File: config.mk
export PLATFORM = asap7
export DESIGN_NAME = top_wb
export DESIGN_NICKNAME = d
export VERILOG_FILES = /design/src/rtl/top_wb_pkg.sv /design/src/rtl/top_wb_load_aligner.sv /design/src/rtl/top_wb.sv
export SDC_FILE = /design/constraint.sdc
export NUM_CORES = 1
export LEC_CHECK = 0
export BUFFER_PORTS_ARGS = -buffer_cell BUFx2_ASAP7_75t_R
export CAP_MARGIN = 15
export CELL_PAD_IN_SITES_DETAIL_PLACEMENT = 0
export CELL_PAD_IN_SITES_GLOBAL_PLACEMENT = 1
export CORE_ASPECT_RATIO = 2
export CORE_MARGIN = 2
export CORE_UTILIZATION = 30
export CORNER = BC
export DETAILED_ROUTE_END_ITERATION = 8
export GPL_ROUTABILITY_DRIVEN = 0
export GPL_TIMING_DRIVEN = 0
export PLACE_DENSITY_LB_ADDON = 0.1
export RECOVER_POWER = 50
export SLEW_MARGIN = 20
export SYNTH_ARGS = -nofsm -noshare
export SYNTH_HDL_FRONTEND = slang
export SYNTH_SLANG_ARGS = --single-unit
File: constraint.sdc
# times in ps, capacitances in fF
create_clock -name i_clock -period 160 [get_ports i_clock]
set_clock_uncertainty 15 [all_clocks]
set_input_delay 24 -clock i_clock [delete_from_list [all_inputs] [get_ports i_clock]]
set_output_delay 24 -clock i_clock [all_outputs]
set_load 0.5 [all_outputs]
File: src/rtl/top_wb_pkg.sv
// Shared definitions for the MIPS write-back stage.
// Load-type codes are also used by the MEM-stage control.
package top_wb_pkg;

  localparam int LOAD_TYPE_W = 3;

  typedef enum logic [LOAD_TYPE_W-1:0] {
    LOAD_LW  = 3'b000,
    LOAD_LH  = 3'b001,
    LOAD_LHU = 3'b010,
    LOAD_LB  = 3'b011,
    LOAD_LBU = 3'b100
  } load_type_e;

  // Number of bits needed to represent 'value'; never less than 1.
  function automatic int clogb2(input int value);
    int v;
    int bits;
    v    = value;
    bits = 0;
    while (v > 0) begin
      bits = bits + 1;
      v    = v >> 1;
    end
    if (bits == 0) bits = 1;
    return bits;
  endfunction

endpackage

File: src/rtl/top_wb_load_aligner.sv
// load_aligner: picks the addressed byte/halfword out of a little-endian
// memory word and sign- or zero-extends it. Purely combinational.
// The data width must be at least 32 bits; only the low word is laned.
module load_aligner
  import top_wb_pkg::*;
#(
  parameter int CANT_BITS_REGISTROS = 32,
  parameter int CANT_BITS_LOAD_TYPE = LOAD_TYPE_W
) (
  input  logic [CANT_BITS_REGISTROS-1:0] i_mem_data,
  input  logic [CANT_BITS_LOAD_TYPE-1:0] i_load_type,
  input  logic [1:0]                     i_byte_offset,
  output logic [CANT_BITS_REGISTROS-1:0] o_data_aligned
);

  logic [7:0]  byte_lane [4];
  logic [7:0]  byte_sel;
  logic [15:0] half_sel;

  genvar gi;
  generate
    for (gi = 0; gi < 4; gi++) begin : g_lane
      assign byte_lane[gi] = i_mem_data[8*gi +: 8];
    end
  endgenerate

  assign byte_sel = byte_lane[i_byte_offset];
  // offset bit 0 is ignored for halfwords: misaligned halves are not trapped
  assign half_sel = i_byte_offset[1] ? i_mem_data[31:16] : i_mem_data[15:0];

  // Extend the selected lane according to the load type; unknown codes act as LW
  always_comb begin
    o_data_aligned = i_mem_data;
    case (i_load_type)
      LOAD_LB:  o_data_aligned = {{(CANT_BITS_REGISTROS-8){byte_sel[7]}}, byte_sel};
      LOAD_LBU: o_data_aligned = {{(CANT_BITS_REGISTROS-8){1'b0}}, byte_sel};
      LOAD_LH:  o_data_aligned = {{(CANT_BITS_REGISTROS-16){half_sel[15]}}, half_sel};
      LOAD_LHU: o_data_aligned = {{(CANT_BITS_REGISTROS-16){1'b0}}, half_sel};
      default:  o_data_aligned = i_mem_data;
    endcase
  end

endmodule

File: src/rtl/top_wb.sv
// top_wb: write-back stage of the 5-stage MIPS pipeline.
// Holds the MEM/WB register, selects ALU result vs aligned load data and
// drives the register-file write port one cycle after MEM.
// Optional feature macro: WB_RETIRE_COUNTER_EN adds a retired-instruction
// counter on o_retired_count.
module top_wb
  import top_wb_pkg::*;
#(
  parameter int CANT_REGISTROS      = 32,
  parameter int CANT_BITS_REGISTROS = 32,
  parameter int CANT_BITS_LOAD_TYPE = LOAD_TYPE_W,
  parameter int CANT_BITS_CONTADOR  = 32,
  localparam int ADDR_W             = clogb2(CANT_REGISTROS-1)
) (
  input  logic                           i_clock,
  input  logic                           i_soft_reset,
  input  logic                           i_enable,
  input  logic                           i_flush,
  input  logic                           i_valid,
  input  logic                           i_RegWrite,
  input  logic                           i_MemtoReg,
  input  logic [ADDR_W-1:0]              i_reg_rd,
  input  logic [CANT_BITS_REGISTROS-1:0] i_alu_result,
  input  logic [CANT_BITS_REGISTROS-1:0] i_mem_data,
  input  logic [CANT_BITS_LOAD_TYPE-1:0] i_load_type,
  input  logic [1:0]                     i_byte_offset,
  output logic                           o_control_write_reg,
  output logic [ADDR_W-1:0]              o_reg_write,
  output logic [CANT_BITS_REGISTROS-1:0] o_data_write,
  output logic                           o_valid
`ifdef WB_RETIRE_COUNTER_EN
  ,
  output logic [CANT_BITS_CONTADOR-1:0]  o_retired_count
`endif
);

  logic                           valid_reg;
  logic                           regwrite_reg;
  logic                           memtoreg_reg;
  logic [ADDR_W-1:0]              rd_reg;
  logic [CANT_BITS_REGISTROS-1:0] data_reg;
  logic [CANT_BITS_REGISTROS-1:0] aligned_data;
  logic [CANT_BITS_REGISTROS-1:0] data_next;

  load_aligner #(
    .CANT_BITS_REGISTROS (CANT_BITS_REGISTROS),
    .CANT_BITS_LOAD_TYPE (CANT_BITS_LOAD_TYPE)
  ) u_load_aligner (
    .i_mem_data     (i_mem_data),
    .i_load_type    (i_load_type),
    .i_byte_offset  (i_byte_offset),
    .o_data_aligned (aligned_data)
  );

  // Alignment result is only used for loads; otherwise pass the ALU result
  assign data_next = i_MemtoReg ? aligned_data : i_alu_result;

  // MEM/WB register: capture on enable, hold on stall, flush always squashes valid
  always_ff @(posedge i_clock or negedge i_soft_reset) begin
    if (!i_soft_reset) begin
      valid_reg    <= 1'b0;
      regwrite_reg <= 1'b0;
      memtoreg_reg <= 1'b0;
      rd_reg       <= '0;
      data_reg     <= '0;
    end else if (i_enable) begin
      valid_reg    <= i_valid & ~i_flush;
      regwrite_reg <= i_RegWrite;
      memtoreg_reg <= i_MemtoReg;
      rd_reg       <= i_reg_rd;
      data_reg     <= data_next;
    end else if (i_flush) begin
      valid_reg    <= 1'b0;
    end
  end

  // Writes to r0 are dropped here so the register file never sees them
  assign o_control_write_reg = valid_reg & regwrite_reg & (rd_reg != '0);
  assign o_reg_write         = rd_reg;
  assign o_data_write        = data_reg;
  assign o_valid             = valid_reg;

`ifdef WB_RETIRE_COUNTER_EN
  logic [CANT_BITS_CONTADOR-1:0] retired_reg;

  // Count every instruction that retires into WB, writing or not; wraps freely
  always_ff @(posedge i_clock or negedge i_soft_reset) begin
    if (!i_soft_reset) begin
      retired_reg <= '0;
    end else if (i_enable && i_valid && !i_flush) begin
      retired_reg <= retired_reg + CANT_BITS_CONTADOR'(1);
    end
  end

  assign o_retired_count = retired_reg;
`endif

endmodule
File: asap7_excerpts/config.mk
# From asap7/config.mk (excerpt)
# The design's config.mk overrides what is set with ?=.
export DONT_USE_CELLS          = *x1p*_ASAP7* *xp*_ASAP7*
export DONT_USE_CELLS          += SDF* ICG*
export MIN_ROUTING_LAYER       ?= M2
export MIN_CLK_ROUTING_LAYER   ?= M4
export MAX_ROUTING_LAYER       ?= M7
File: asap7_excerpts/tech.lef
# From asap7/lef/asap7_tech_1x_201209.lef (excerpt)
LAYER M1
  TYPE ROUTING ;
  DIRECTION VERTICAL ;
  PITCH 0.036 ;
  WIDTH 0.018 ;
END M1
LAYER M2
  TYPE ROUTING ;
  DIRECTION HORIZONTAL ;
  WIDTH 0.018 ;
  PITCH 0.045 0.036 ;
END M2
LAYER M3
  TYPE ROUTING ;
  DIRECTION VERTICAL ;
  PITCH 0.036 ;
  WIDTH 0.018 ;
END M3
LAYER M4
  TYPE ROUTING ;
  DIRECTION HORIZONTAL ;
  PITCH 0.048 ;
  WIDTH 0.024 ;
END M4
LAYER M5
  TYPE ROUTING ;
  DIRECTION VERTICAL ;
  PITCH 0.048 ;
  WIDTH 0.024 ;
END M5
LAYER M6
  TYPE ROUTING ;
  DIRECTION HORIZONTAL ;
  PITCH 0.064 ;
  WIDTH 0.032 ;
END M6
LAYER M7
  TYPE ROUTING ;
  DIRECTION VERTICAL ;
  PITCH 0.064 ;
  WIDTH 0.032 ;
  TYPE ROUTING ;
  DIRECTION VERTICAL ;
END M7
# From asap7/lef/asap7sc7p5t_28_R_1x_220121a.lef (excerpt)
SITE asap7sc7p5t
  CLASS CORE ;
  SIZE 0.054 BY 0.270 ;
END asap7sc7p5t
File: asap7_excerpts/setRC.tcl
# From asap7/setRC.tcl (excerpt)
# kohm/um and fF/um, for estimates until the routed wires are extracted.
set_layer_rc -layer M2 -resistance 4.62311E-02 -capacitance 1.84542E-01
set_layer_rc -layer M3 -resistance 3.63251E-02 -capacitance 1.53955E-01
set_layer_rc -layer M4 -resistance 2.03083E-02 -capacitance 1.89434E-01
set_layer_rc -layer M5 -resistance 1.93005E-02 -capacitance 1.71593E-01
set_layer_rc -layer M6 -resistance 1.18619E-02 -capacitance 1.76146E-01
set_layer_rc -layer M7 -resistance 1.25311E-02 -capacitance 1.47030E-01
set_wire_rc -signal -resistance 3.23151E-02 -capacitance 1.73323E-01
set_wire_rc -clock -resistance 5.13971E-02 -capacitance 1.44549E-01
File: asap7_excerpts/cells.lib
/* Parts of the Liberty data used for synthesis and timing (excerpt, values as in the source).
   Cells: for some kinds of gate, the type with the most total area after synthesis (run 1). It also
   covers part of the worst setup path after synthesis (run 1). Delay tables are given for some arcs
   of that path, cut to the rows and columns near its slews and loads. Further tables are examples,
   with their first few index points only. Units and nominal conditions, the same in each file, are
   given once. Other cells, attributes and tables are omitted. */
/* asap7/lib/NLDM/asap7sc7p5t_AO_RVT_FF_nldm_211120.lib.gz */
library (asap7sc7p5t_AO_RVT_FF_nldm_211120) {
  delay_model : table_lookup;
  capacitive_load_unit (1,ff);
  leakage_power_unit : "1pW";
  time_unit : "1ps";
  voltage_unit : "1V";
  nom_temperature : 0;
  nom_voltage : 0.77;
  operating_conditions (PVT_0P77V_0C) {
    process : 1;
    temperature : 0;
    voltage : 0.77;
  }
  cell (AO21x1_ASAP7_75t_R) {
    area : 0.08748;
    leakage_power () {
      value : 82.0151;
    }
    pin (Y) {
      direction : output;
      function : "(A1 * A2) + (B)";
    }
    pin (A1) {
      direction : input;
      capacitance : 0.620008;
    }
    pin (A2) {
      direction : input;
      capacitance : 0.634173;
    }
    pin (B) {
      direction : input;
      capacitance : 0.634463;
    }
  }
}
/* asap7/lib/NLDM/asap7sc7p5t_INVBUF_RVT_FF_nldm_220122.lib.gz */
library (asap7sc7p5t_INVBUF_RVT_FF_nldm_211120) {
  lu_table_template (delay_template_7x7_x1) {
    variable_1 : input_net_transition;
    variable_2 : total_output_net_capacitance;
  }
  cell (BUFx3_ASAP7_75t_R) {
    area : 0.08748;
    pin (Y) {
      direction : output;
      function : "A";
      timing () {
        related_pin : "A";
        timing_sense : positive_unate;
        timing_type : combinational;
        cell_fall (delay_template_7x7_x1) {
          index_1 ("5, 10");
          index_2 ("5.76, 11.52");
          values ( \
            "16.5021, 21.2998", \
            "18.1104, 22.91" \
          );
        }
      }
    }
    pin (A) {
      direction : input;
      capacitance : 0.693513;
    }
  }
  cell (INVx1_ASAP7_75t_R) {
    area : 0.04374;
    leakage_power () {
      value : 32.6162;
    }
    pin (Y) {
      direction : output;
      function : "!A";
    }
    pin (A) {
      direction : input;
      capacitance : 0.683716;
    }
  }
}
/* asap7/lib/NLDM/asap7sc7p5t_OA_RVT_FF_nldm_211120.lib.gz */
library (asap7sc7p5t_OA_RVT_FF_nldm_211120) {
  lu_table_template (delay_template_7x7_x1) {
    variable_1 : input_net_transition;
    variable_2 : total_output_net_capacitance;
  }
  power_lut_template (power_template_7x7_x1) {
    variable_1 : input_transition_time;
    variable_2 : total_output_net_capacitance;
  }
  cell (OA21x2_ASAP7_75t_R) {
    area : 0.10206;
    leakage_power () {
      value : 118.393;
    }
    pin (Y) {
      direction : output;
      function : "(A1 * B) + (A2 * B)";
      timing () {
        related_pin : "A1";
        timing_sense : positive_unate;
        timing_type : combinational;
        cell_rise (delay_template_7x7_x1) {
          index_1 ("5, 10");
          index_2 ("1.44, 2.88, 5.76");
          values ( \
            "15.7801, 18.3333, 22.7067", \
            "17.2546, 19.8084, 24.1784" \
          );
        }
      }
      internal_power () {
        related_pin : "B";
        when : "(!A1 * A2)";
        rise_power (power_template_7x7_x1) {
          index_1 ("5, 10");
          index_2 ("1.44, 2.88");
          values ( \
            "0.2211, 0.231332", \
            "0.215092, 0.224645" \
          );
        }
      }
    }
    pin (A1) {
      direction : input;
      capacitance : 0.618357;
    }
    pin (A2) {
      direction : input;
      capacitance : 0.64849;
    }
    pin (B) {
      direction : input;
      capacitance : 0.636321;
    }
  }
}
/* asap7/lib/NLDM/asap7sc7p5t_SIMPLE_RVT_FF_nldm_211120.lib.gz */
library (asap7sc7p5t_SIMPLE_RVT_FF_nldm_250407) {
  lu_table_template (delay_template_7x7) {
    variable_1 : input_net_transition;
    variable_2 : total_output_net_capacitance;
  }
  cell (AND2x2_ASAP7_75t_R) {
    area : 0.08748;
    cell_leakage_power : 91.3895;
    leakage_power () {
      value : 91.3895;
    }
    pin (Y) {
      direction : output;
      function : "(A * B)";
      timing () {
        related_pin : "B";
        timing_sense : positive_unate;
        timing_type : combinational;
        cell_rise (delay_template_7x7) {
          index_1 ("10, 20, 40");
          index_2 ("1.44, 2.88");
          values ( \
            "16.0074, 18.5079", \
            "18.674, 21.1732", \
            "22.2, 24.7497" \
          );
        }
      }
    }
    pin (A) {
      direction : input;
      capacitance : 0.565527;
    }
    pin (B) {
      direction : input;
      capacitance : 0.577011;
    }
  }
  cell (NOR2x1_ASAP7_75t_R) {
    area : 0.08748;
    pin (Y) {
      direction : output;
      function : "(!A * !B)";
      timing () {
        related_pin : "A";
        timing_sense : negative_unate;
        timing_type : combinational;
        cell_rise (delay_template_7x7) {
          index_1 ("5, 10, 20");
          index_2 ("1.44, 2.88, 5.76, 11.52");
          values ( \
            "8.7756, 12.5136, 19.903, 34.6269", \
            "10.0696, 13.8263, 21.2394, 35.9857", \
            "12.0373, 16.2116, 23.694, 38.4751" \
          );
        }
      }
    }
    pin (A) {
      direction : input;
      capacitance : 1.08944;
    }
    pin (B) {
      direction : input;
      capacitance : 1.10419;
    }
  }
  cell (XNOR2x2_ASAP7_75t_R) {
    area : 0.16038;
    pin (Y) {
      direction : output;
      function : "(A * B) + (!A * !B)";
      timing () {
        related_pin : "B";
        timing_sense : non_unate;
        timing_type : combinational;
        cell_rise (delay_template_7x7) {
          index_1 ("20, 40, 80");
          index_2 ("1.44, 2.88, 5.76");
          values ( \
            "24.3823, 26.647, 30.717", \
            "27.984, 30.251, 34.3231", \
            "33.1852, 35.4639, 39.5367" \
          );
        }
      }
    }
    pin (A) {
      direction : input;
      capacitance : 1.08224;
    }
    pin (B) {
      direction : input;
      capacitance : 1.01434;
    }
  }
}
/* asap7/lib/NLDM/asap7sc7p5t_SEQ_RVT_FF_nldm_220123.lib */
library (asap7sc7p5t_SEQ_RVT_FF_nldm_220123) {
  power_lut_template (passive_power_template_7x1) {
    variable_1 : input_transition_time;
  }
  cell (DFFASRHQNx1_ASAP7_75t_R) {
    area : 0.37908;
    leakage_power () {
      value : 190.671;
    }
    pin (QN) {
      direction : output;
      function : "IQN";
    }
    pin (CLK) {
      direction : input;
      capacitance : 0.503152;
      internal_power () {
        when : "(!D * !RESETN * !SETN * !QN)";
        rise_power (passive_power_template_7x1) {
          index_1 ("5, 10");
          values ( \
            "0.3345, 0.32966" \
          );
        }
      }
    }
    pin (D) {
      direction : input;
      capacitance : 0.623429;
    }
    pin (RESETN) {
      direction : input;
      capacitance : 0.802909;
    }
    pin (SETN) {
      direction : input;
      capacitance : 1.16446;
    }
    ff (IQN,IQNN) {
      clear : "!SETN";
      clocked_on : "CLK";
      next_state : "!D";
      preset : "!RESETN";
    }
  }
}
# Use of the excerpt's cells after synthesis (run 1)
# synth_cell_usage
cell	n	area_um2
DFFASRHQNx1	39	14.784
OA21x2	37	3.776
AND2x2	39	3.412
AO21x1	28	2.449
INVx1	52	2.274
NOR2x1	2	0.175
XNOR2x2	1	0.160
BUFx3	1	0.087
other types (22)	102	11.445
all cells	301	38.564

# Cell delays on the worst setup path before layout (run 1)
# No wires, ideal clock.
# synth_launch
path_kind	input -> register
port_arrival_ps	24.0
# synth_path_arcs
cell	arc	edges	input_slew_ps	output_load_fF	cell_delay_ps
BUFx3	A->Y	fall->fall	0.0	6.90	15.8
NOR2x1	A->Y	fall->rise	14.6	3.64	16.9
XNOR2x2	B->Y	rise->rise	24.9	3.55	28.5
BUFx2	A->Y	rise->rise	15.2	11.83	30.4
AND2x2	B->Y	rise->rise	37.8	0.61	20.3
OA21x2	A1->Y	rise->rise	6.9	0.62	14.9
# synth_capture
arrival_ps	150.8
t_required_ps	130.4
setup_slack_ps	-20.4

==> impl_table.tex, run 1 <==
\begin{tabular}{lr}
\hline
Metric & Value \\
\hline
\multicolumn{2}{l}{\textbf{Placed design}} \\
Pre-CTS WS & -56.7 ps \\
Total placed cells including tap cells & 572 \\
HPWL after detailed placement & 1100 µm \\
Count of buffers inserted at the top-level ports & 117 \\
\multicolumn{2}{l}{\textbf{Routing}} \\
Vias & 3767 \\
Wirelength, routed & 1350 µm \\
Routed wl M3 & 691 µm \\
TritonRoute pass-1 iters & 3 \\
DRT antenna net count & 0 \\
M4 wire length & 107 µm \\
Remaining DRCs & 0 \\
M2 layer wirelength in the final routing & 429 µm \\
Via/cell ratio & 5.66 \\
Violation count after the first detailed-routing iteration & 80 \\
Final routed wire length divided by cell count & 2.03 µm \\
\multicolumn{2}{l}{\textbf{Flow run}} \\
Number of max-cap violations & 0 \\
\multicolumn{2}{l}{\textbf{Synth}} \\
Average size of a mapped cell & 0.128 µm² \\
Commonest register cell after synthesis & DFFASRHQNx1 \\
Synthesized instance count & 301 \\
Sequential element share of the synthesized area & 0.383 \\
Cell variety after synth & 30 \\
Top cell type by total area after synthesis & DFFASRHQNx1 \\
Dominant cells by area after synthesis & DFFASRHQNx1 (38\%), OA21x2 (9.8\%), AND2x2 (8.8\%) \\
Post-synthesis instance area & 38.6 µm² \\
Fraction of registers with async set or reset after synthesis & 1.00 \\
Area share of the leading cell type in the synthesized netlist & 0.383 \\
Yosys reg bits & 39 \\
Yosys warnings & 1 \\
Commonest cells in the netlist & INVx1 (52), AND2x2 (39), DFFASRHQNx1 (39) \\
Most used standard cell by instance count after synthesis & INVx1 \\
\multicolumn{2}{l}{\textbf{CTS}} \\
Maximum number of buffers from clock root to sink & 2 \\
Clk Tree Root Cell & BUFx4 \\
TritonCTS clock tree & done \\
H-Tree Level Count & 2 \\
Latest clock arrival within the worst-skew pair & 43 ps \\
Number of buffers added by the clock tree synthesis step & 5 \\
Sinks on the clock net & 39 \\
Clock Pin Slew Worst Setup and Hold Paths & 21 ps \\
\multicolumn{2}{l}{\textbf{Worst setup path}} \\
Endpoint of the worst-slack reg-to-reg timing path & o\_valid \\
Launch point of the critical path & o\_reg\_write[2] \\
Largest stage delay, worst path & 46 ps \\
CP Capture Point & o\_control\_write\_reg \\
CP endpoint kind & output pin \\
Peak fanout along the critical path & 2 \\
Number of cells on the worst reg-to-reg path & 4 \\
Register-to-register setup slack & 29 ps \\
Worst path arrival time & 150 ps \\
Setup Crit Path Kind & flop to output pin \\
Largest delay share family, worst path & flip-flops \\
Critical path buffers and inverters & 2 \\
Cell with the largest stage delay on the worst path & DFFASRHQNx1 \\
Critical path data required time & 121 ps \\
Worst r2r src & o\_valid \\
Cell chain of the critical path & AND5x1, OR3x1, INVx1, BUFx3 \\
Nature of the critical path startpoint & flop \\
Number of logic stages on the critical path including buffering & 4 \\
\multicolumn{2}{l}{\textbf{Timing}} \\
Tcrit/Tclk final & 1.18 \\
Setup TNS & -30.4 ps \\
Hold Violations, Final & 0 \\
Total of endpoints with negative setup slack in the final report & 2 \\
Setup repair after global routing missed its margin & true \\
Fin worst setup slack & -28.6 ps \\
Slew at the pin with the worst max-slew slack & 137 ps \\
FMAX & 5300 MHz \\
Slew headroom & 0.571 \\
Final Max Tran Viols & 0 \\
Minimum clock period & 189 ps \\
\multicolumn{2}{l}{\textbf{Global routing}} \\
Global routing usage summed across all routing layers & 0.0670 \\
Largest net degree at the start of global routing & 39 \\
Via count of the first global-routing pass & 3709 \\
Grt total ovfl & 0 \\
First-pass GRT wire length & 2040 µm \\
\multicolumn{2}{l}{\textbf{Pwr}} \\
Total chip power & 1.08 mW \\
Areal power density over the cells & 17900 mW/mm² \\
P\_leak & 30.3 nW \\
Peak supply drop & 4870 µV \\
\multicolumn{2}{l}{\textbf{Floorplan}} \\
Initial core utilization & 0.310 \\
Full die area & 241 µm² \\
Floorplan die width & 12.0 µm \\
Site row count & 58 \\
Die Ht & 20.0 µm \\
Placeable core region & 124 µm² \\
Number of top-level design ports & 120 \\
\multicolumn{2}{l}{\textbf{Final layout}} \\
Proportion of layout cells with a drive suffix above 1 & 0.590 \\
Multi-input combinational cell area & 19.8 µm² \\
Area growth syn-to-layout & 55.8\% \\
Count of non-filler cells in the finished layout & 665 \\
Filler cells & 740 \\
Max reg flops & 32 \\
Fraction of the core area covered by cells at the end of the flow & 0.483 \\
Nets & 629 \\
Sequential cell area & 14.8 µm² \\
Diodes inserted & 0 \\
\multicolumn{2}{l}{\textbf{Run status}} \\
Violations in the final reports & setup timing \\
Run status & finished, violations left \\
\multicolumn{2}{l}{\textbf{Hold path}} \\
Class of the tightest hold or removal check & primary input to flop \\
\hline
\end{tabular}
layout by cell type, fill, tap and decap left out, types with 3 or more instances in the layout:
| master | n |
|---|---|
| BUFx2 | 210 |
| INVx1 | 50 |
| DFFASRHQNx1 | 39 |
| TIEHIx1 | 39 |
| AND2x2 | 37 |
| OA21x2 | 37 |
| AO21x1 | 28 |
| OR3x1 | 16 |
| AND3x1 | 11 |
| AOI22x1 | 10 |
| BUFx3 | 8 |
| AOI221x1 | 8 |
| AO221x1 | 7 |
| AO32x1 | 7 |
| BUFx4 | 5 |
| OA211x2 | 4 |
| INVx2 | 3 |
| NAND2x1 | 3 |
routing by layer:
layer / share of wire / GRT usage / vias to the layer above
M1: - / - / 1488
M2: 0.32 / 0.113 / 1977
M3: 0.51 / 0.149 / 225
M4: 0.079 / 0.0257 / 77
M5: 0.088 / 0.0380 / 0
M6: 0 / 0 / 0
M7: 0 / 0 / -
logic make-up (layout without fill, tap and decap cells):
logic type / Yosys count / after routing / synth area share
AO/OA/AOI/OAI: 107 / 107 / 0.324
buffers and inverters: 75 / 285 / 0.106
other: 1 / 39 / 0.00113
flip-flops: 39 / 39 / 0.383
XOR/XNOR: 2 / 2 / 0.00832
AND/OR/NAND/NOR: 77 / 77 / 0.177
per-stage QoR:
stage,cell area [µm²],hold slack [ps]
after floorplan,40.8,-7.90
after global placement,52.7,23.3
after detailed placement,52.7,23.4
after CTS,60.0,1.20
after global routing,60.1,1.10
final,60.1,2.41
worst min-delay path: stages:
cell and delay (ps):
BUFx2 10, OR3x1 17, OA21x2 12, OA21x2 11
report_power, final:
group	switching (mW)	internal (mW)	total, mW
Clock	0.150	0.0888	0.239
Combinational	0.195	0.258	0.453
Sequential	0.0205	0.364	0.385
layout make-up:
type                    instances  share of cell area
multi-input cells             186               0.330
repair buffers                202               0.248
flip-flops and latches         39               0.246
well taps                     116              0.0563
inverters                      54              0.0405
plain buffers                  21              0.0335
tie cells                      39              0.0284
clock buffers                   5             0.00849
clock inverters                 3             0.00801
worst min-delay path by stage:
stage | startpoint | to | slack (ps) | cells past startpoint
global placement | i_RegWrite | regwrite_reg | 23 | 2
CTS | i_alu_result[30] | o_data_write[30] | 1 | 4
finish | i_alu_result[30] | o_data_write[30] | 2 | 4
floorplan | i_soft_reset | o_data_write[0] | -8 | 0
global route | i_alu_result[30] | o_data_write[30] | 1 | 4
detailed placement | i_RegWrite | regwrite_reg | 23 | 2
timing repair:
item / 4_1_cts / 5_1_grt
endpoints found under the setup margin: 11 / 7
setup buffers: 3 / 1
gates resized for setup: 6 / 1
hold buffers: 80 / 0
pin swaps: 3 / 1
gates cloned: 1 / 0
endpoints found under the hold margin: 78 / 0
Power figures use the tool's default switching activity.
==> run 2: changes to the inputs <==
--- a/config.mk
+++ b/config.mk
@@ -11,7 +11,7 @@
 export CELL_PAD_IN_SITES_GLOBAL_PLACEMENT = 1
 export CORE_ASPECT_RATIO = 2
 export CORE_MARGIN = 2
-export CORE_UTILIZATION = 30
+export CORE_UTILIZATION = 34
 export CORNER = BC
 export DETAILED_ROUTE_END_ITERATION = 8
 export GPL_ROUTABILITY_DRIVEN = 0
==> run 2 against run 1 <==
Compared with the run above:
- the flow still finishes with violations (setup timing)
- final cell count is 1.1% lower
- non-clock buffer count down 1
- first-iteration DRC count down 30%
- via count fell by 0.40%
- largest cell class unchanged
- largest power group unchanged
==> impl_table.tex, run 2 (same netlist as run 1, synthesis figures left out) <==
\begin{tabular}{lr}
\hline
Metric & Value \\
\hline
\multicolumn{2}{l}{\textbf{Run status}} \\
Run status & finished, violations left \\
Violations in the final reports & setup timing \\
\multicolumn{2}{l}{\textbf{Worst setup path}} \\
Largest stage delay, worst path & 46 ps \\
Worst r2r src & o\_valid \\
Endpoint of the worst-slack reg-to-reg timing path & o\_valid \\
Cell with the largest stage delay on the worst path & DFFASRHQNx1 \\
Number of cells on the worst reg-to-reg path & 4 \\
Register-to-register setup slack & 28 ps \\
Setup Crit Path Kind & flop to output pin \\
Worst path arrival time & 152 ps \\
Cell chain of the critical path & AND5x1, OR3x1, INVx1, BUFx3 \\
Critical path data required time & 121 ps \\
CP endpoint kind & output pin \\
Launch point of the critical path & o\_reg\_write[2] \\
Peak fanout along the critical path & 2 \\
Nature of the critical path startpoint & flop \\
CP Capture Point & o\_control\_write\_reg \\
\multicolumn{2}{l}{\textbf{Placed design}} \\
Count of buffers inserted at the top-level ports & 117 \\
Area after DPL & 52.5 µm² \\
HPWL after detailed placement & 1070 µm \\
\multicolumn{2}{l}{\textbf{Final layout}} \\
Nets & 628 \\
Diodes inserted & 0 \\
Most used cells in the layout excluding fill and tap cells & BUFx2 (208), INVx1 (50), DFFASRHQNx1 (39), TIEHIx1 (39) \\
Proportion of layout cells with a drive suffix above 1 & 0.589 \\
Leading cell type in the layout, fill and taps excluded & BUFx2 \\
Area growth syn-to-layout & 54.9\% \\
Post-route cell area & 59.7 µm² \\
Fraction of the core area covered by cells at the end of the flow & 0.540 \\
Max reg flops & 32 \\
\multicolumn{2}{l}{\textbf{Hold path}} \\
Class of the tightest hold or removal check & primary input to flop \\
\multicolumn{2}{l}{\textbf{Floorplan}} \\
Site row count & 55 \\
Placeable core region & 111 µm² \\
Floorplan die width & 11.5 µm \\
Number of top-level design ports & 120 \\
Die Ht & 19.1 µm \\
Full die area & 220 µm² \\
Initial core utilization & 0.348 \\
\multicolumn{2}{l}{\textbf{CTS}} \\
Maximum number of buffers from clock root to sink & 2 \\
Latest clock arrival within the worst-skew pair & 43 ps \\
TritonCTS clock tree & done \\
Clock Pin Slew Worst Setup and Hold Paths & 23 ps \\
H-Tree Level Count & 2 \\
Sinks on the clock net & 39 \\
Clk Tree Root Cell & BUFx4 \\
Number of buffers added by the clock tree synthesis step & 5 \\
\multicolumn{2}{l}{\textbf{Pwr}} \\
Total chip power & 1.10 mW \\
Peak supply drop & 5040 µV \\
P\_leak & 30.4 nW \\
Areal power density over the cells & 18500 mW/mm² \\
\multicolumn{2}{l}{\textbf{Timing}} \\
Fin worst setup slack & -30.9 ps \\
Minimum clock period & 191 ps \\
Tcrit/Tclk final & 1.19 \\
FMAX & 5240 MHz \\
Total of endpoints with negative setup slack in the final report & 2 \\
Final Max Tran Viols & 0 \\
Slew at the pin with the worst max-slew slack & 155 ps \\
Slew headroom & 0.517 \\
Setup repair after global routing missed its margin & true \\
Hold Violations, Final & 0 \\
\multicolumn{2}{l}{\textbf{Flow run}} \\
Number of max-cap violations & 0 \\
\multicolumn{2}{l}{\textbf{Global routing}} \\
Global routing usage summed across all routing layers & 0.0739 \\
First-pass GRT wire length & 2050 µm \\
Via count of the first global-routing pass & 3789 \\
Largest net degree at the start of global routing & 40 \\
Grt total ovfl & 0 \\
\multicolumn{2}{l}{\textbf{Routing}} \\
TritonRoute pass-1 iters & 4 \\
Remaining DRCs & 0 \\
Via/cell ratio & 5.70 \\
Wirelength, routed & 1360 µm \\
Violation count after the first detailed-routing iteration & 56 \\
Vias & 3752 \\
DRT antenna net count & 0 \\
Final routed wire length divided by cell count & 2.06 µm \\
\hline
\end{tabular}
-- run 2: cell count changes in the layout (fill, tap and decap cells not counted) --
cell and change:
BUFx4f -1, BUFx2 -2, BUFx12 +1, INVx5 +1, BUFx3 +2, CKINVDCx5p33 -1, INVx4 -1
-- run 2: layout make-up --
cell class | instances | area (µm²)
Clock buffer | 6 | 0.744
Clock inverter | 2 | 0.175
Buffer | 21 | 2.01
Multi-Input combinational cell | 186 | 19.8
Timing Repair Buffer | 201 | 14.8
Fill cell | 713 | 50.9
Inverter | 54 | 2.43
Tap cell | 110 | 3.21
Tie cell | 39 | 1.71
Sequential cell | 39 | 14.8
-- run 2: worst max-delay path, delay by kind of cell, from the launching register on --
kind | cells | cell delay (ps)
DFF | 1 | 46
and+or+nand+nor | 2 | 44
buffers and inverters | 2 | 17
-- run 2: through the flow --
| step | setup slack [ps] | setup TNS [ps] | hold slack (ps) | cells |
|---|---|---|---|---|
| 6_report | -30.9 | -34.8 | 1.17 | 658 |
| 5_1_grt | -34.4 | -42.9 | 0.0418 | 658 |
| 4_1_cts | -30.5 | -33.3 | 0.567 | 656 |
| 3_5_place_dp | -56.5 | -1203 | 23.3 | 566 |
| 3_3_place_gp | -55.9 | -1189 | 23.0 | 566 |
| 2_1_floorplan | -15.3 | -228 | -7.90 | 339 |
-- run 2: power by group --
group | switching, mW | leakage, nW | internal (mW)
Clock | 0.140 | 0.739 | 0.126
Combinational | 0.196 | 25.0 | 0.258
Sequential | 0.0211 | 4.66 | 0.364
Total | 0.357 | 30.4 | 0.747
-- run 2: per-layer routing --
metal	track usage	routed length, µm	part of all wire	vias to the layer above
M2	0.127	433	0.32	1996
M7	0	0	0	-
M3	0.170	716	0.53	208
M1	-	-	-	1486
M5	0.0315	88	0.065	0
M6	0	0	0	0
M4	0.0282	116	0.086	62
-- run 2: how the worst min path moves through the flow --
| stage | from | to | slack, ps | cells after the start |
|---|---|---|---|---|
| floorplan | i_soft_reset | o_data_write[0] | -8 | 0 |
| global route | i_flush | o_valid | 0.04 | 4 |
| detailed placement | i_RegWrite | regwrite_reg | 23 | 2 |
| CTS | i_flush | o_valid | 0.6 | 4 |
| global placement | i_RegWrite | regwrite_reg | 23 | 2 |
| finish | i_flush | o_valid | 1 | 4 |
-- run 2: timing repair --
| action | 4_1_cts | 5_1_grt |
|---|---|---|
| pin swaps | 2 | 1 |
| hold buffers | 78 | 1 |
| resized for setup | 6 | 1 |
| hold endpoints to repair | 78 | 8 |
| endpoints found under the setup margin | 11 | 5 |
| setup buffers | 3 | 1 |
| gates cloned | 1 | 0 |
==> run 3: changes to the inputs <==
--- a/config.mk
+++ b/config.mk
@@ -7,12 +7,13 @@
 export LEC_CHECK = 0
 export BUFFER_PORTS_ARGS = -buffer_cell BUFx2_ASAP7_75t_R
 export CAP_MARGIN = 15
-export CELL_PAD_IN_SITES_DETAIL_PLACEMENT = 0
+export CELL_PAD_IN_SITES_DETAIL_PLACEMENT = 1
 export CELL_PAD_IN_SITES_GLOBAL_PLACEMENT = 1
 export CORE_ASPECT_RATIO = 2
 export CORE_MARGIN = 2
-export CORE_UTILIZATION = 34
+export CORE_UTILIZATION = 35
 export CORNER = BC
+export CTS_BUF_LIST = BUFx8_ASAP7_75t_R
 export DETAILED_ROUTE_END_ITERATION = 8
 export GPL_ROUTABILITY_DRIVEN = 0
 export GPL_TIMING_DRIVEN = 0
==> run 3 against run 2 <==
Compared with the run above:
- clock power is 5% higher
- the run still ends with setup timing unresolved
- power is 1.5% lower
- register-to-register slack better by 10 ps
- flip-flop and latch count stayed put
- sequential share of layout area is 1.4 points higher
- combinational power is 7.3% lower
- global-route usage is 0.42 points higher
- count of clock-buffer cells in the layout is 1 lower
- sequential power hardly changed
- core utilization is 1.1 points lower
- routed wire length is 5.6% higher
==> impl_table.tex, run 3 (same netlist as run 1, synthesis figures left out) <==
\begin{tabular}{lr}
\hline
Metric & Value \\
\hline
\multicolumn{2}{l}{\textbf{Run status}} \\
Run status & finished, violations left \\
Violations in the final reports & setup timing \\
\multicolumn{2}{l}{\textbf{CTS}} \\
TritonCTS clock tree & done \\
Clk Tree Root Cell & BUFx8 \\
Maximum number of buffers from clock root to sink & 2 \\
Number of buffers added by the clock tree synthesis step & 5 \\
Clock Pin Slew Worst Setup and Hold Paths & 13 ps \\
Sinks on the clock net & 39 \\
H-Tree Level Count & 2 \\
Latest clock arrival within the worst-skew pair & 37 ps \\
\multicolumn{2}{l}{\textbf{Final layout}} \\
Sequential cell area & 14.8 µm² \\
Diodes inserted & 0 \\
Max reg flops & 32 \\
Post-route cell area & 56.6 µm² \\
Count of non-filler cells in the finished layout & 609 \\
Area growth syn-to-layout & 46.9\% \\
Multi-input combinational cell area & 19.9 µm² \\
Filler cells & 834 \\
Most used cells in the layout excluding fill and tap cells & BUFx2 (163), INVx1 (52), DFFASRHQNx1 (39), TIEHIx1 (39), OA21x2 (37) \\
Leading cell type in the layout, fill and taps excluded & BUFx2 \\
Proportion of layout cells with a drive suffix above 1 & 0.547 \\
Nets & 581 \\
\multicolumn{2}{l}{\textbf{Worst setup path}} \\
Number of cells on the worst reg-to-reg path & 3 \\
Worst path arrival time & 145 ps \\
Critical path data required time & 121 ps \\
Nature of the critical path startpoint & flop \\
Peak fanout along the critical path & 2 \\
Setup Crit Path Kind & flop to output pin \\
CP endpoint kind & output pin \\
\multicolumn{2}{l}{\textbf{Timing}} \\
Fin worst setup slack & -23.8 ps \\
Total of endpoints with negative setup slack in the final report & 1 \\
FMAX & 5440 MHz \\
Setup repair after global routing missed its margin & true \\
Tcrit/Tclk final & 1.15 \\
Slew headroom & 0.549 \\
Final Max Tran Viols & 0 \\
Hold Violations, Final & 0 \\
Slew at the pin with the worst max-slew slack & 144 ps \\
Minimum clock period & 184 ps \\
\multicolumn{2}{l}{\textbf{Flow run}} \\
Number of max-cap violations & 0 \\
\multicolumn{2}{l}{\textbf{Pwr}} \\
Clock network power share & 0.257 \\
Areal power density over the cells & 19200 mW/mm² \\
Int Pwr & 0.743 mW \\
P\_leak & 28.8 nW \\
Switching share of power & 0.317 \\
Share of total power in combinational logic & 0.386 \\
Power share of the sequential group & 0.357 \\
Power spent charging and discharging nets & 0.345 mW \\
Peak supply drop & 5040 µV \\
\multicolumn{2}{l}{\textbf{Global routing}} \\
Grt total ovfl & 0 \\
Via count of the first global-routing pass & 3754 \\
First-pass GRT wire length & 2120 µm \\
Global routing usage summed across all routing layers & 0.0782 \\
Largest net degree at the start of global routing & 40 \\
\multicolumn{2}{l}{\textbf{Floorplan}} \\
Site row count & 54 \\
Placeable core region & 107 µm² \\
Number of top-level design ports & 120 \\
Full die area & 215 µm² \\
Initial core utilization & 0.360 \\
Die Ht & 18.8 µm \\
Floorplan die width & 11.4 µm \\
\multicolumn{2}{l}{\textbf{Routing}} \\
Via/cell ratio & 5.97 \\
DRT antenna net count & 0 \\
Final routed wire length divided by cell count & 2.35 µm \\
Remaining DRCs & 0 \\
Violation count after the first detailed-routing iteration & 68 \\
TritonRoute pass-1 iters & 2 \\
Wirelength, routed & 1430 µm \\
Vias & 3638 \\
\multicolumn{2}{l}{\textbf{Hold path}} \\
Worst Hold Depth & 4 \\
Class of the tightest hold or removal check & primary input to flop \\
\multicolumn{2}{l}{\textbf{Placed design}} \\
Count of buffers inserted at the top-level ports & 117 \\
Total placed cells including tap cells & 564 \\
HPWL after detailed placement & 1140 µm \\
Area after DPL & 52.4 µm² \\
\hline
\end{tabular}
==> run 3: worst max-delay path: stages (launching register included) <==
cell and delay (ps):
DFFASRHQNx1 45, AND5x1 32, OR3x1 13, INVx1 5, BUFx3 12
==> run 3: area by class of cell <==
type / count / area share
plain buffers: 20 / 0.0342
tie cells: 39 / 0.0301
flip-flops and latches: 39 / 0.261
repair buffers: 155 / 0.206
clock inverters: 3 / 0.00257
clock buffers: 5 / 0.0154
multi-input cells: 186 / 0.351
well taps: 108 / 0.0556
inverters: 54 / 0.0432
==> run 3: per-stage QoR <==
step           setup TNS, ps  total power [mW]  hold WS [ps]  utilization  setup WS (ps)
6_report               -23.8              1.09         0.537        0.529          -23.8
5_1_grt                -28.7              1.12        0.0358        0.529          -27.7
4_1_cts                -25.2              1.09         0.113        0.526          -25.2
3_5_place_dp           -1243             0.787          24.3        0.490          -57.2
3_3_place_gp           -1215             0.783          23.5        0.490          -56.9
2_1_floorplan           -228             0.638         -7.90            -          -15.3
==> run 3: power groups by stage <==
stage	registers (mW)	logic, mW	clock network [mW]
2_1_floorplan	0.391	0.247	0
3_3_place_gp	0.394	0.389	0
3_5_place_dp	0.395	0.393	0
4_1_cts	0.388	0.420	0.284
5_1_grt	0.390	0.441	0.293
6_report	0.388	0.420	0.280
==> run 3: timing repair <==
action	4_1_cts	5_1_grt
resized for setup	9	2
setup buffers	4	1
hold buffers	29	3
setup endpoints to repair	13	4
pin swaps	2	4
gates cloned	1	0
endpoints found under the hold margin	27	3
==> run 3: worst paths after layout <==
check | from | endpoint | slack [ps]
min in group asynchronous | i_soft_reset | o_data_write[19] | 2
min | i_alu_result[10] | o_data_write[10] | 0.5
max | o_reg_write[0] | o_control_write_reg | -24
max in group asynchronous | i_soft_reset | o_reg_write[4] | 94
max reg2reg | o_valid | o_valid | 39
min reg2reg | o_data_write[7] | o_data_write[7] | 25
==> run 3: layer usage <==
| layer | up-vias | routed length [µm] | global-route usage |
|---|---|---|---|
| M1 | 1392 | - | - |
| M2 | 1977 | 459 | 0.131 |
| M3 | 201 | 750 | 0.173 |
| M4 | 68 | 119 | 0.0344 |
| M5 | 0 | 103 | 0.0407 |
| M6 | 0 | 0 | 0 |
| M7 | - | 0 | 0 |
